===== src/rtl/load_store_unit_if.sv =====
// Bundle of the load/store unit's execute, memory and writeback signals.
//   Execute side : ex_valid, ex_ready, ALUResult, WriteData, MemWrite, Funct3, Rd
//   Memory side  : mem_req, mem_we, mem_addr, mem_be, mem_wdata, mem_ack, mem_rdata
//   Writeback    : wb_valid, wb_we, RdOut, ReadData, mem_err
// Modport master is the load/store unit; modport slave is its environment
// (execute stage, memory and writeback together).
interface load_store_unit_if #(
  parameter int unsigned DATA_WIDTH = 32
);
  logic                  ex_valid;
  logic                  ex_ready;
  logic [DATA_WIDTH-1:0] ALUResult;
  logic [DATA_WIDTH-1:0] WriteData;
  logic                  MemWrite;
  logic [2:0]            Funct3;
  logic [4:0]            Rd;

  logic                  mem_req;
  logic                  mem_we;
  logic [DATA_WIDTH-1:0] mem_addr;
  logic [3:0]            mem_be;
  logic [DATA_WIDTH-1:0] mem_wdata;
  logic                  mem_ack;
  logic [DATA_WIDTH-1:0] mem_rdata;

  logic                  wb_valid;
  logic                  wb_we;
  logic [4:0]            RdOut;
  logic [DATA_WIDTH-1:0] ReadData;
  logic                  mem_err;

  modport master (
    input  ex_valid, ALUResult, WriteData, MemWrite, Funct3, Rd, mem_ack, mem_rdata,
    output ex_ready, mem_req, mem_we, mem_addr, mem_be, mem_wdata,
    output wb_valid, wb_we, RdOut, ReadData, mem_err
  );

  modport slave (
    output ex_valid, ALUResult, WriteData, MemWrite, Funct3, Rd, mem_ack, mem_rdata,
    input  ex_ready, mem_req, mem_we, mem_addr, mem_be, mem_wdata,
    input  wb_valid, wb_we, RdOut, ReadData, mem_err
  );
endinterface


===== src/rtl/load_store_unit.sv =====
// Load/store unit: accepts one memory operation at a time from execute, issues a
// single word-aligned request to memory, and reports one writeback pulse.
//   clk  : clock, rising edge
//   rst  : synchronous active-high reset
//   bus  : load_store_unit_if.master (execute, memory and writeback signals)
// Illegal or misaligned accesses skip memory and report mem_err directly.
module load_store_unit #(
  parameter int unsigned DATA_WIDTH = 32
) (
  input  logic              clk,
  input  logic              rst,
  load_store_unit_if.master bus
);

  typedef enum logic [1:0] {StIdle, StBusy, StDone} state_e;

  state_e                state_q, state_d;
  logic [DATA_WIDTH-1:0] addr_q;
  logic [DATA_WIDTH-1:0] wdata_q;
  logic [DATA_WIDTH-1:0] rdata_q;
  logic                  we_q;
  logic [2:0]            funct3_q;
  logic [4:0]            rd_q;
  logic                  err_q;

  logic                  accept;
  logic                  illegal;
  logic                  misaligned;
  logic                  busy;
  logic                  done;
  logic [3:0]            be;
  logic [DATA_WIDTH-1:0] wdata_rep;
  logic [7:0]            rd_byte;
  logic [15:0]           rd_half;
  logic [DATA_WIDTH-1:0] load_ext;

  assign accept = (state_q == StIdle) && bus.ex_valid;
  assign busy   = (state_q == StBusy);
  assign done   = (state_q == StDone);

  // Error classification on the live execute inputs; result is latched on accept.
  always_comb begin
    illegal    = 1'b0;
    misaligned = 1'b0;
    case (bus.Funct3)
      3'b000: ;
      3'b001: misaligned = bus.ALUResult[0];
      3'b010: misaligned = |bus.ALUResult[1:0];
      3'b100: illegal    = bus.MemWrite;
      3'b101: begin
        illegal    = bus.MemWrite;
        misaligned = bus.ALUResult[0];
      end
      default: illegal = 1'b1;
    endcase
  end

  always_comb begin
    state_d = state_q;
    unique case (state_q)
      StIdle: if (bus.ex_valid) state_d = (illegal || misaligned) ? StDone : StBusy;
      StBusy: if (bus.mem_ack) state_d = StDone;
      StDone: state_d = StIdle;
      default: state_d = StIdle;
    endcase
  end

  // Store lane placement from the latched access.
  always_comb begin
    be        = 4'b1111;
    wdata_rep = wdata_q;
    case (funct3_q[1:0])
      2'b00: begin
        be        = 4'b0001 << addr_q[1:0];
        wdata_rep = {4{wdata_q[7:0]}};
      end
      2'b01: begin
        be        = 4'b0011 << addr_q[1:0];
        wdata_rep = {2{wdata_q[15:0]}};
      end
      default: ;
    endcase
  end

  // Load lane selection and extension of the word returned with mem_ack.
  always_comb begin
    rd_byte  = bus.mem_rdata[7:0];
    rd_half  = addr_q[1] ? bus.mem_rdata[31:16] : bus.mem_rdata[15:0];
    load_ext = bus.mem_rdata;
    case (addr_q[1:0])
      2'b00: rd_byte = bus.mem_rdata[7:0];
      2'b01: rd_byte = bus.mem_rdata[15:8];
      2'b10: rd_byte = bus.mem_rdata[23:16];
      default: rd_byte = bus.mem_rdata[31:24];
    endcase
    case (funct3_q)
      3'b000: load_ext = {{24{rd_byte[7]}}, rd_byte};
      3'b001: load_ext = {{16{rd_half[15]}}, rd_half};
      3'b100: load_ext = {24'd0, rd_byte};
      3'b101: load_ext = {16'd0, rd_half};
      default: load_ext = bus.mem_rdata;
    endcase
  end

  always_ff @(posedge clk) begin
    if (rst) begin
      state_q  <= StIdle;
      addr_q   <= '0;
      wdata_q  <= '0;
      rdata_q  <= '0;
      we_q     <= 1'b0;
      funct3_q <= 3'b000;
      rd_q     <= 5'd0;
      err_q    <= 1'b0;
    end else begin
      state_q <= state_d;
      if (accept) begin
        addr_q   <= bus.ALUResult;
        wdata_q  <= bus.WriteData;
        we_q     <= bus.MemWrite;
        funct3_q <= bus.Funct3;
        rd_q     <= bus.Rd;
        err_q    <= illegal || misaligned;
        // Stores and faulted accesses report zero read data.
        rdata_q  <= '0;
      end else if (busy && bus.mem_ack && !we_q) begin
        rdata_q <= load_ext;
      end
    end
  end

  // Memory outputs are only driven while the request is outstanding.
  assign bus.ex_ready  = (state_q == StIdle);
  assign bus.mem_req   = busy;
  assign bus.mem_we    = busy && we_q;
  assign bus.mem_addr  = busy ? {addr_q[DATA_WIDTH-1:2], 2'b00} : '0;
  assign bus.mem_be    = busy ? be : 4'b0000;
  assign bus.mem_wdata = busy ? wdata_rep : '0;

  assign bus.wb_valid  = done;
  assign bus.wb_we     = done && !we_q && !err_q && (rd_q != 5'd0);
  assign bus.RdOut     = rd_q;
  assign bus.ReadData  = rdata_q;
  assign bus.mem_err   = done && err_q;

endmodule


===== src/flat_wrapper.sv =====
// flat-port wrapper written by rule: the top's interface ports become plain ports
module load_store_unit_flat 
#(
  parameter int unsigned DATA_WIDTH = 32
)
  (clk, rst, bus_ex_valid, bus_ALUResult, bus_WriteData, bus_MemWrite, bus_Funct3, bus_Rd, bus_mem_ack, bus_mem_rdata, bus_ex_ready, bus_mem_req, bus_mem_we, bus_mem_addr, bus_mem_be, bus_mem_wdata, bus_wb_valid, bus_wb_we, bus_RdOut, bus_ReadData, bus_mem_err);
  load_store_unit_if #(.DATA_WIDTH(DATA_WIDTH)) bus_i ();
  input  logic clk;
  input  logic rst;
  input wire logic [$bits(bus_i.ex_valid)-1:0] bus_ex_valid;
  input wire logic [$bits(bus_i.ALUResult)-1:0] bus_ALUResult;
  input wire logic [$bits(bus_i.WriteData)-1:0] bus_WriteData;
  input wire logic [$bits(bus_i.MemWrite)-1:0] bus_MemWrite;
  input wire logic [$bits(bus_i.Funct3)-1:0] bus_Funct3;
  input wire logic [$bits(bus_i.Rd)-1:0] bus_Rd;
  input wire logic [$bits(bus_i.mem_ack)-1:0] bus_mem_ack;
  input wire logic [$bits(bus_i.mem_rdata)-1:0] bus_mem_rdata;
  output wire logic [$bits(bus_i.ex_ready)-1:0] bus_ex_ready;
  output wire logic [$bits(bus_i.mem_req)-1:0] bus_mem_req;
  output wire logic [$bits(bus_i.mem_we)-1:0] bus_mem_we;
  output wire logic [$bits(bus_i.mem_addr)-1:0] bus_mem_addr;
  output wire logic [$bits(bus_i.mem_be)-1:0] bus_mem_be;
  output wire logic [$bits(bus_i.mem_wdata)-1:0] bus_mem_wdata;
  output wire logic [$bits(bus_i.wb_valid)-1:0] bus_wb_valid;
  output wire logic [$bits(bus_i.wb_we)-1:0] bus_wb_we;
  output wire logic [$bits(bus_i.RdOut)-1:0] bus_RdOut;
  output wire logic [$bits(bus_i.ReadData)-1:0] bus_ReadData;
  output wire logic [$bits(bus_i.mem_err)-1:0] bus_mem_err;
  assign bus_i.ex_valid = bus_ex_valid;
  assign bus_i.ALUResult = bus_ALUResult;
  assign bus_i.WriteData = bus_WriteData;
  assign bus_i.MemWrite = bus_MemWrite;
  assign bus_i.Funct3 = bus_Funct3;
  assign bus_i.Rd = bus_Rd;
  assign bus_i.mem_ack = bus_mem_ack;
  assign bus_i.mem_rdata = bus_mem_rdata;
  assign bus_ex_ready = bus_i.ex_ready;
  assign bus_mem_req = bus_i.mem_req;
  assign bus_mem_we = bus_i.mem_we;
  assign bus_mem_addr = bus_i.mem_addr;
  assign bus_mem_be = bus_i.mem_be;
  assign bus_mem_wdata = bus_i.mem_wdata;
  assign bus_wb_valid = bus_i.wb_valid;
  assign bus_wb_we = bus_i.wb_we;
  assign bus_RdOut = bus_i.RdOut;
  assign bus_ReadData = bus_i.ReadData;
  assign bus_mem_err = bus_i.mem_err;
  load_store_unit #(.DATA_WIDTH(DATA_WIDTH)) u_core (.clk(clk), .rst(rst), .bus(bus_i));
endmodule

===== config.mk =====
export PLATFORM = asap7
export DESIGN_NAME = load_store_unit_flat
export DESIGN_NICKNAME = d
export VERILOG_FILES = /design/src/rtl/load_store_unit_if.sv /design/src/rtl/load_store_unit.sv /design/src/flat_wrapper.sv
export SDC_FILE = /design/constraint.sdc
export NUM_CORES = 1
export LEC_CHECK = 0
export CORE_UTILIZATION = 30
export CORNER = BC
export CTS_BUF_LIST = BUFx8_ASAP7_75t_R BUFx16f_ASAP7_75t_R
export CTS_CLUSTER_SIZE = 28
export DETAILED_ROUTE_END_ITERATION = 8
export DONT_BUFFER_PORTS = 1
export MAX_ROUTING_LAYER = M5
export PLACE_DENSITY = 0.5
export SLEW_MARGIN = 20
export SYNTH_ARGS = -nofsm -noshare
export SYNTH_HDL_FRONTEND = slang
export SYNTH_SLANG_ARGS = --single-unit

===== constraint.sdc =====
# times in ps, capacitances in fF
create_clock -name clk -period 180 [get_ports clk]
set_input_delay 0 -clock clk [delete_from_list [all_inputs] [get_ports clk]]
set_output_delay 0 -clock clk [all_outputs]
set_load 0.5 [all_outputs]

==> results by group, run 1 <==
CTS
  • CTS clock-pin slew for the worst setup and hold paths: 20 ps
  • CTS buffer count: 9
  • H-tree level count: 3
  • Clock Path Buffers: 2
  • Root buffer cell: BUFx8
  • CTS tree: done
  • Clock Latency Late Sink: 43 ps
  • Clock sink total: 108

Floorplan
  • # IOs: 220
  • Initial Utilization: 30.5%
  • FP Rows: 61
  • Core Area: 275 um^2
  • Die height: 18.7 um
  • Total Die Area: 350 um^2
  • Die width: 18.7 um

Yosys
  • Mapped cell area: 83.9 um^2
  • Ys async rst share: 0%
  • Syn Area/Cell: 0.129 um^2
  • Top post-synthesis cells by count: OA211x2 (111), DFFHQNx1 (108), NAND2x1 (88)
  • Yosys top cell by area: DFFHQNx1
  • Register area share after synthesis: 37.5%
  • Main flop type after synthesis: DFFHQNx1
  • Yosys warning count: 1
  • Synth area leaders: DFFHQNx1 (38%), OA211x2 (15%), NAND2x1 (9.2%), AOI221x1 (5.8%), BUFx2 (4.9%)
  • Post-synth cell types: 32
  • Top-area cell type share of the netlist area: 37.5%
  • Cells after Synth: 648
  • Top-count cell post-synth: OA211x2
  • Synthesized flop and latch total: 108

Timing
  • Slew @ Worst Pin: 105 ps
  • Fmax: 5.27 GHz
  • Relative slew slack: 67.3%
  • Hold WS: -9.65 ps
  • Endpoints failing hold: 38
  • Worst Slack Setup Final: -9.77 ps
  • Tmin final: 190 ps
  • RSZ-0062 raised after global routing: true
  • Final setup violation count: 27
  • Worst Skew: 2.24 ps
  • Period utilization: 105%
  • Slew Limit Fails: 0

Cells and area
  • Fraction of layout cells with a size suffix above 1: 61.7%
  • Final Non-Filler Cells: 1,140
  • Cell area after layout: 119 um^2
  • Antenna Cells: 0
  • Area grow syn2layout: 41.4%
  • Final Net Count: 1,122

Detailed routing
  • DRC viols: 0
  • Wirelength per Cell: 2.38 um
  • Highest routed layer: M5
  • Via density: 6.82
  • M2 wire length: 982 um
  • Final wirelength: 2720 um
  • M4 WL: 275 um
  • Post-route ant nets: 0
  • DRT iter0 DRCs: 119
  • M3 routed WL: 1310 um
  • 1st-pass router iterations: 4
  • Via count: 7,776

Worst setup path
  • Cell family with most CP delay: flip-flops
  • CP endpoint kind: output port
  • CP max stage delay: 43 ps
  • Setup crit start kind: flip-flop
  • Slowest-stage cell, CP: DFFHQNx1
  • Worst Path Required: 180 ps
  • WP data arrival: 190 ps
  • Crit path kind: flip-flop to output port
  • Crit-path max FO: 42
  • FF-to-FF End: u_core.bus.ReadData[17]
  • Worst Path Buf+Inv: 2
  • Crit-path cells: INVx2 -> NAND2x2 -> BUFx8 -> AOI211x1
  • Reg-to-reg startpoint: u_core.addr_q[1]
  • Depth of the worst register-to-register path: 7
  • Reg2Reg Setup Slack: -8 ps

Run status
  • Failing checks: hold timing, setup timing
  • Status: finished, violations left

Power
  • PD cells: 20,300 mW/mm^2
  • Total power: 0.00241 W
  • Worst VDD drop: 6780 uV
  • P_leak: 74.6 nW

GRT
  • GRT overflow: 0
  • Largest net degree at the start of global routing: 48
  • Vias in the first global route: 6,647
  • Global-route wire length before repair: 3590 um
  • Gr usage total: 10.7%

Worst hold path
  • Hold_sp: bus_mem_rdata[7]
  • WHS Endpoint: u_core.bus.ReadData[7]
  • Hold Crit Class: primary input to flip-flop
  • WHS Path Cells: 4

Place
  • Post-DP HPWL: 1760 um
  • Number of port buffers: 0
  • Gpl congestion: 0.655
  • Placed Cells: 756
  • Area after DPL: 87.9 um^2

Flow run
  • Max Cap Violations: 0
## tightest hold or removal path, delay by kind of cell
| family | cells | cell delay, ps |
|---|---|---|
| buffers and inverters | 1 | 12 |
| AO/OA/AOI/OAI | 3 | 35 |
## cells by family (layout without fill, tap and decap cells)
family	Yosys count	in the layout	share of synthesized area, %
AOI/OAI and AO/OA	208	208	31.5
buffers and inverters	128	497	9.32
DFF	108	108	37.5
other	1	2	0.0521
and+or+nand+nor	203	203	21.6
## stage by stage
step / util (%) / setup slack (ps) / setup TNS, ps
final: 43.2 / -9.77 / -152
after global routing: 43.2 / -11.9 / -238
after CTS: 37.5 / -5.57 / -55.9
after detailed placement: 32.0 / -4.62 / -56.0
after global placement: 32.0 / -2.50 / -23.0
after floorplan: - / -2.87 / -32.6
## metal layers
metal,vias to the layer above,track usage (%)
M1,2979,-
M2,4145,17.1
M3,497,16.4
M4,155,4.02
M5,0,2.74
M6,0,-
M7,-,-
## how the worst max path moves through the flow
stage / start / end / slack (ps) / cells past startpoint
after global routing: u_core.addr_q[1] / u_core.bus.ReadData[17] / -12 / 7
after global placement: u_core.addr_q[1] / u_core.bus.ReadData[17] / -2 / 7
after CTS: u_core.addr_q[1] / u_core.bus.ReadData[17] / -6 / 7
after floorplan: u_core.addr_q[0] / u_core.bus.ReadData[17] / -3 / 7
final: u_core.state_q[0] / bus_mem_wdata[30] / -10 / 4
after detailed placement: u_core.addr_q[1] / u_core.bus.ReadData[28] / -5 / 7
## registers in the layout, summed over array words and instances (netlist names)
signal               count
u_core.we_q              1
u_core.state_q           2
u_core.bus.ReadData     32
u_core.wdata_q          32
u_core.addr_q           32
u_core.funct3_q          3
u_core.err_q             1
u_core.bus.RdOut         5
## final cells by class
type                       count  area, um^2
fill                        1273         156
multi-input combinational    411        45.0
timing repair buffer         415        33.0
sequential                   108        31.5
tap                          122        3.56
inverter                      66        2.96
clock buffer                   9        1.57
clock inverter                 7       0.919
tie                            2      0.0875
## where the power goes
group	leakage, nW	internal [W]	switching, W	total [W]
combinational	55.1	0.000413	0.000326	0.000740
sequential	17.5	0.000987	0.0000545	0.00104
clock	1.94	0.000259	0.000372	0.000631
## placed cells by master (no fill, tap or decap), drive strengths merged
cell type	count
AND4	2
OAI21	2
TIELO	2
AND2	16
AND3	14
NOR2	32
AND5	1
INV	72
DFFHQN	108
CKINVDC	1
BUF	424
AO32	1
OA21	18
NAND2	91
AOI21	4
AO221	5
OA211	111
OR4	2
AOI211	8
NAND3	1
AO22	6
AOI221	24
AO21	21
OR2	37
OR3	7
AOI22	6
OAI22	2
## timing repair
item | 4_1_cts | 5_1_grt
hold endpoints to repair | 108 | 104
hold buffers | 158 | 191
setup buffers | 8 | 6
setup endpoints to repair | 42 | 39
pin swaps | 5 | 9
gates resized for setup | 14 | 10
cloned | 1 | 4
Power figures use the tool's default switching activity.
==> run 2: changes to the inputs <==
--- a/config.mk
+++ b/config.mk
@@ -12,7 +12,7 @@
 export DETAILED_ROUTE_END_ITERATION = 8
 export DONT_BUFFER_PORTS = 1
 export MAX_ROUTING_LAYER = M5
-export PLACE_DENSITY = 0.5
+export PLACE_DENSITY = 0.48
 export SLEW_MARGIN = 20
 export SYNTH_ARGS = -nofsm -noshare
 export SYNTH_HDL_FRONTEND = slang
==> constraint.sdc (replaced) <==
# times in ps, capacitances in fF
create_clock -name clk -period 190 [get_ports clk]
set_input_delay 0 -clock clk [delete_from_list [all_inputs] [get_ports clk]]
set_output_delay 0 -clock clk [all_outputs]
set_load 0.5 [all_outputs]
==> run 2 against run 1 <==
Effect of this change: the flow finishes with violations (hold timing); sequential cell count did not move; clock-buffer cell count rose by 4; setup slack improved by 13 ps; via count fell by 1.6%; combinational power fell by 9.1%; sequential power fell by 5%; routed wire length fell by 1.8%; worst hold slack got worse by 4.3 ps; clock skew rose by 0.63 ps; sequential share of layout area rose by 0.48 points; die area did not move; critical path type is now flip-flop to flip-flop.
==> results by group, run 2 (synthesis results as in run 1) <==
Place
  • Gpl congestion: 0.620
  • Placed Cells: 757
  • Number of port buffers: 0
  • Area after DPL: 87.4 um^2
  • Post-DP HPWL: 1810 um

Detailed routing
  • M4 WL: 259 um
  • M2 wire length: 959 um
  • M3 routed WL: 1300 um
  • Via count: 7,648
  • Final wirelength: 2670 um
  • DRC viols: 0
  • DRT iter0 DRCs: 140
  • Post-route ant nets: 0
  • Via density: 6.79
  • 1st-pass router iterations: 4
  • Wirelength per Cell: 2.37 um

Cells and area
  • Antenna Cells: 0
  • Final Net Count: 1,108
  • Most frequent cells in the layout: BUFx2 (344), OA211x2 (111), DFFHQNx1 (107)
  • Area grow syn2layout: 38.9%
  • Final Core Density: 42.4%
  • Final Non-Filler Cells: 1,126
  • Fraction of layout cells with a size suffix above 1: 60.8%
  • Cell area after layout: 116 um^2
  • Most common cell after layout, fill and taps aside: BUFx2

Timing
  • Fin Setup TNS: 0 ps
  • Final setup violation count: 0
  • Tmin final: 187 ps
  • Hold WS: -13.9 ps
  • Slew @ Worst Pin: 81.0 ps
  • Relative slew slack: 74.7%
  • Slew Limit Fails: 0
  • Period utilization: 98.2%
  • Endpoints failing hold: 65
  • Fmax: 5.36 GHz
  • Worst Skew: 2.87 ps

Floorplan
  • Die width: 18.7 um
  • # IOs: 220
  • Total Die Area: 350 um^2
  • Initial Utilization: 30.5%
  • Core Area: 275 um^2
  • FP Rows: 61
  • Die height: 18.7 um

CTS
  • Clock sink total: 108
  • Root buffer cell: BUFx8
  • H-tree level count: 3
  • Clock Path Buffers: 2
  • CTS buffer count: 9
  • CTS tree: done
  • CTS clock-pin slew for the worst setup and hold paths: 17 ps
  • Clock Latency Late Sink: 43 ps

Worst setup path
  • Crit-path max FO: 24
  • Crit path kind: flip-flop to flip-flop
  • Slowest-stage cell, CP: DFFHQNx2
  • Crit-path cells: BUFx3 -> AND2x2 -> NAND2x2 -> BUFx6f -> NAND2x1 -> OA211x2 -> BUFx2
  • Setup crit start kind: flip-flop
  • CP max stage delay: 47 ps
  • WP data arrival: 227 ps
  • CP endpoint kind: flip-flop
  • Worst Path Required: 230 ps

Power
  • Worst VDD drop: 5670 uV
  • P_leak: 73.4 nW
  • Clk pwr share: 28.7%
  • Sw Ratio: 28.9%
  • NetSw: 0.000672 W
  • Gate power share: 28.9%
  • Total power: 0.00232 W
  • Seq pwr share: 42.4%
  • PD cells: 20,000 mW/mm^2
  • Cell Int Power: 0.00165 W

GRT
  • Global-route wire length before repair: 3640 um
  • GRT overflow: 0
  • Vias in the first global route: 6,553
  • Gr usage total: 11.0%
  • Largest net degree at the start of global routing: 41

Worst hold path
  • Hold Crit Class: primary input to flip-flop

Flow run
  • Max Cap Violations: 0

Run status
  • Failing checks: hold timing
  • Status: finished, violations left
-- run 2: changes by cell type in the layout (fill, tap and decap cells not counted), sizes merged --
cell	change
CKINVDC	-1
INV	-3
BUF	-10
-- run 2: final timing paths --
kind | start | cells after the start | slack, ps | end
worst max-delay path | u_core.state_q[1] | 7 | 3 | u_core.addr_q[29]
worst min-delay path | rst | 3 | -14 | u_core.bus.ReadData[15]
worst max register to register | u_core.state_q[1] | 7 | 3 | u_core.addr_q[29]
worst min register to register | u_core.bus.ReadData[18] | 1 | 43 | u_core.bus.ReadData[18]
-- run 2: routing by layer --
metal,part of all wire (%),GRT usage [%],up-vias
M6,0,-,0
M5,5.5,3.24,0
M3,49,16.4,483
M7,0,-,-
M4,9.7,3.51,157
M1,-,-,2952
M2,36,18.0,4056
-- run 2: per-stage QoR --
stage                     hold slack (ps)  setup WS [ps]
final                               -13.9           3.48
after detailed placement             7.17           6.47
after global placement               6.68           9.85
after CTS                           -26.8          0.578
after global routing                -14.8         -0.545
after floorplan                      5.67          0.992
-- run 2: repair_timing --
action | CTS | global route
setup buffers | 3 | 6
pin swaps | 1 | 5
resized for setup | 10 | 10
hold endpoints to repair | 108 | 105
gates cloned | 0 | 0
hold buffers | 156 | 188
setup endpoints to repair | 55 | 31
-- run 2: critical path, delay by kind of cell, from the launching register on --
kind	cells	cell delay [ps]
AOI/OAI and AO/OA	1	26
DFF	1	47
buffers and inverters	3	56
and+or+nand+nor	3	46
-- run 2: power groups by stage --
stage	Combinational (W)	Sequential, W	Clock, W
floorplan	0.000410	0.00101	0
global placement	0.000469	0.00101	0
detailed placement	0.000472	0.00102	0
CTS	0.000572	0.000987	0.000674
global route	0.000701	0.000988	0.000698
finish	0.000673	0.000985	0.000666
-- run 2: area by class of cell --
type | count | area [um^2]
Multi-Input combinational cell | 411 | 44.6
Tap cell | 122 | 3.56
Inverter | 66 | 2.96
Timing Repair Buffer | 401 | 31.0
Tie cell | 2 | 0.0875
Clock buffer | 13 | 2.42
Clock inverter | 3 | 0.292
Fill cell | 1337 | 158
Sequential cell | 108 | 31.5
==> run 3: changes to the inputs <==
--- a/config.mk
+++ b/config.mk
@@ -12,7 +12,6 @@
 export DETAILED_ROUTE_END_ITERATION = 8
 export DONT_BUFFER_PORTS = 1
 export MAX_ROUTING_LAYER = M5
-export PLACE_DENSITY = 0.48
 export SLEW_MARGIN = 20
 export SYNTH_ARGS = -nofsm -noshare
 export SYNTH_HDL_FRONTEND = slang
==> run 3 against run 2 <==
Effect of this change: cell count is 0.62% lower; the run still ends with hold timing unresolved; sequential share of layout area barely moved; setup slack better by 0.13 ps; worst hold slack improved by 2.6 ps.
==> results by group, run 3 (synthesis results as in run 1) <==
Cells and area
  • Most frequent cells in the layout: BUFx2 (344), OA211x2 (111), DFFHQNx1 (107)
  • Antenna Cells: 0
  • FILL cells: 1,308
  • Final Non-Filler Cells: 1,119
  • Area grow syn2layout: 38.7%
  • Cell area after layout: 116 um^2
  • Final Net Count: 1,103
  • Most common cell after layout, fill and taps aside: BUFx2
  • Fraction of layout cells with a size suffix above 1: 60.3%

GRT
  • Largest net degree at the start of global routing: 43
  • GRT overflow: 0
  • Global-route wire length before repair: 3500 um
  • Vias in the first global route: 6,356
  • Gr usage total: 10.6%

Detailed routing
  • Via count: 7,720
  • Via density: 6.90
  • Wirelength per Cell: 2.35 um
  • DRT iter0 DRCs: 178
  • 1st-pass router iterations: 4
  • Final wirelength: 2630 um
  • Post-route ant nets: 0
  • DRC viols: 0

CTS
  • Clock Latency Late Sink: 43 ps
  • H-tree level count: 3
  • Root buffer cell: BUFx8
  • Clock Path Buffers: 2
  • CTS buffer count: 9
  • Clock sink total: 108
  • CTS clock-pin slew for the worst setup and hold paths: 16 ps
  • CTS tree: done

Timing
  • Worst Skew: 2.57 ps
  • Relative slew slack: 70.5%
  • Tmin final: 186 ps
  • Fmax: 5.37 GHz
  • Fin Setup TNS: 0 ps
  • Period utilization: 98.1%
  • Slew @ Worst Pin: 94.5 ps
  • Final setup violation count: 0
  • Endpoints failing hold: 48
  • Hold WS: -11.4 ps
  • Slew Limit Fails: 0

Worst hold path
  • Hold Crit Class: primary input to flip-flop

Power
  • Gate power share: 28.8%
  • Cell Int Power: 0.00165 W
  • Sw Ratio: 29.1%
  • NetSw: 0.000676 W
  • P_leak: 73.0 nW
  • PD cells: 20,000 mW/mm^2
  • Worst VDD drop: 6270 uV
  • Seq pwr share: 42.4%
  • Clk pwr share: 28.8%

Floorplan
  • Total Die Area: 350 um^2
  • Initial Utilization: 30.5%
  • Core Area: 275 um^2
  • Die width: 18.7 um
  • FP Rows: 61
  • # IOs: 220
  • Die height: 18.7 um

Worst setup path
  • CP endpoint kind: output port
  • Crit-path max FO: 17
  • Crit-path cells: BUFx6f -> NAND2x1 -> BUFx6f -> NAND2x1 -> OA211x2
  • Crit path kind: flip-flop to output port
  • WP data arrival: 186 ps
  • CP max stage delay: 46 ps
  • Slowest-stage cell, CP: DFFHQNx1
  • Worst Path Required: 190 ps
  • Setup crit start kind: flip-flop

Place
  • Gpl congestion: 0.614
  • Placed Cells: 752
  • Post-DP HPWL: 1750 um
  • Number of port buffers: 0
  • Area after DPL: 87.1 um^2

Run status
  • Status: finished, violations left
  • Failing checks: hold timing

Flow run
  • Max Cap Violations: 0
## run 3: changes by cell type in the layout (fill, tap and decap cells not counted), sizes merged
| cell | delta |
|---|---|
| INV | -2 |
| BUF | -6 |
| CKINVDC | +1 |
## run 3: timing repair
| item | in CTS | in global routing |
|---|---|---|
| pin swaps | 0 | 1 |
| resized for setup | 8 | 8 |
| endpoints found under the setup margin | 24 | 34 |
| setup buffers | 5 | 4 |
| hold buffers | 156 | 188 |
| endpoints found under the hold margin | 108 | 106 |
## run 3: cell type report
| type | count | area (um^2) | share of cell area, % |
|---|---|---|---|
| tie | 2 | 0.0875 | 0.0752 |
| clock inverter | 2 | 0.467 | 0.401 |
| sequential | 108 | 31.5 | 27.1 |
| inverter | 66 | 2.93 | 2.52 |
| timing repair buffer | 396 | 30.8 | 26.5 |
| clock buffer | 12 | 2.39 | 2.05 |
| tap | 122 | 3.56 | 3.06 |
| multi-input combinational | 411 | 44.6 | 38.4 |
## run 3: metal layers
metal / part of all wire (%) / global-route usage (%) / wire [um] / vias to the layer above
M4: 11 / 3.35 / 287 / 157
M3: 48 / 16.1 / 1280 / 575
M6: 0 / - / 0 / 0
M5: 6.3 / 3.22 / 165 / 0
M7: 0 / - / 0 / -
M1: - / - / - / 2940
M2: 34 / 17.2 / 904 / 4048
## run 3: final timing paths
| check | cells past startpoint | slack, ps | start | end |
|---|---|---|---|---|
| max | 5 | 4 | u_core.funct3_q[1] | bus_mem_wdata[10] |
| max reg2reg | 7 | 5 | u_core.state_q[1] | u_core.addr_q[31] |
| min | 3 | -11 | bus_WriteData[5] | u_core.wdata_q[5] |
| min reg2reg | 1 | 42 | u_core.bus.ReadData[13] | u_core.bus.ReadData[13] |
## run 3: power groups by stage
stage	clock network [W]	registers [W]	logic (W)
after CTS	0.000679	0.000986	0.000567
after global placement	0	0.00102	0.000467
after global routing	0.000697	0.000989	0.000698
after floorplan	0	0.00101	0.000410
after detailed placement	0	0.00101	0.000468
final	0.000670	0.000986	0.000671
## run 3: stage by stage
stage	setup WS, ps	total power (W)	utilization, %
2_1_floorplan	0.992	0.00142	-
3_3_place_gp	7.43	0.00148	31.7
3_5_place_dp	5.63	0.00148	31.7
4_1_cts	2.02	0.00223	37.1
5_1_grt	-1.55	0.00238	42.3
6_report	3.61	0.00233	42.3
## run 3: critical path, delay by kind of cell, from the launching register on
kind	cells	cell delay, ps
compound gates	1	27
buf+inv	2	38
flops	1	46
simple gates	2	22
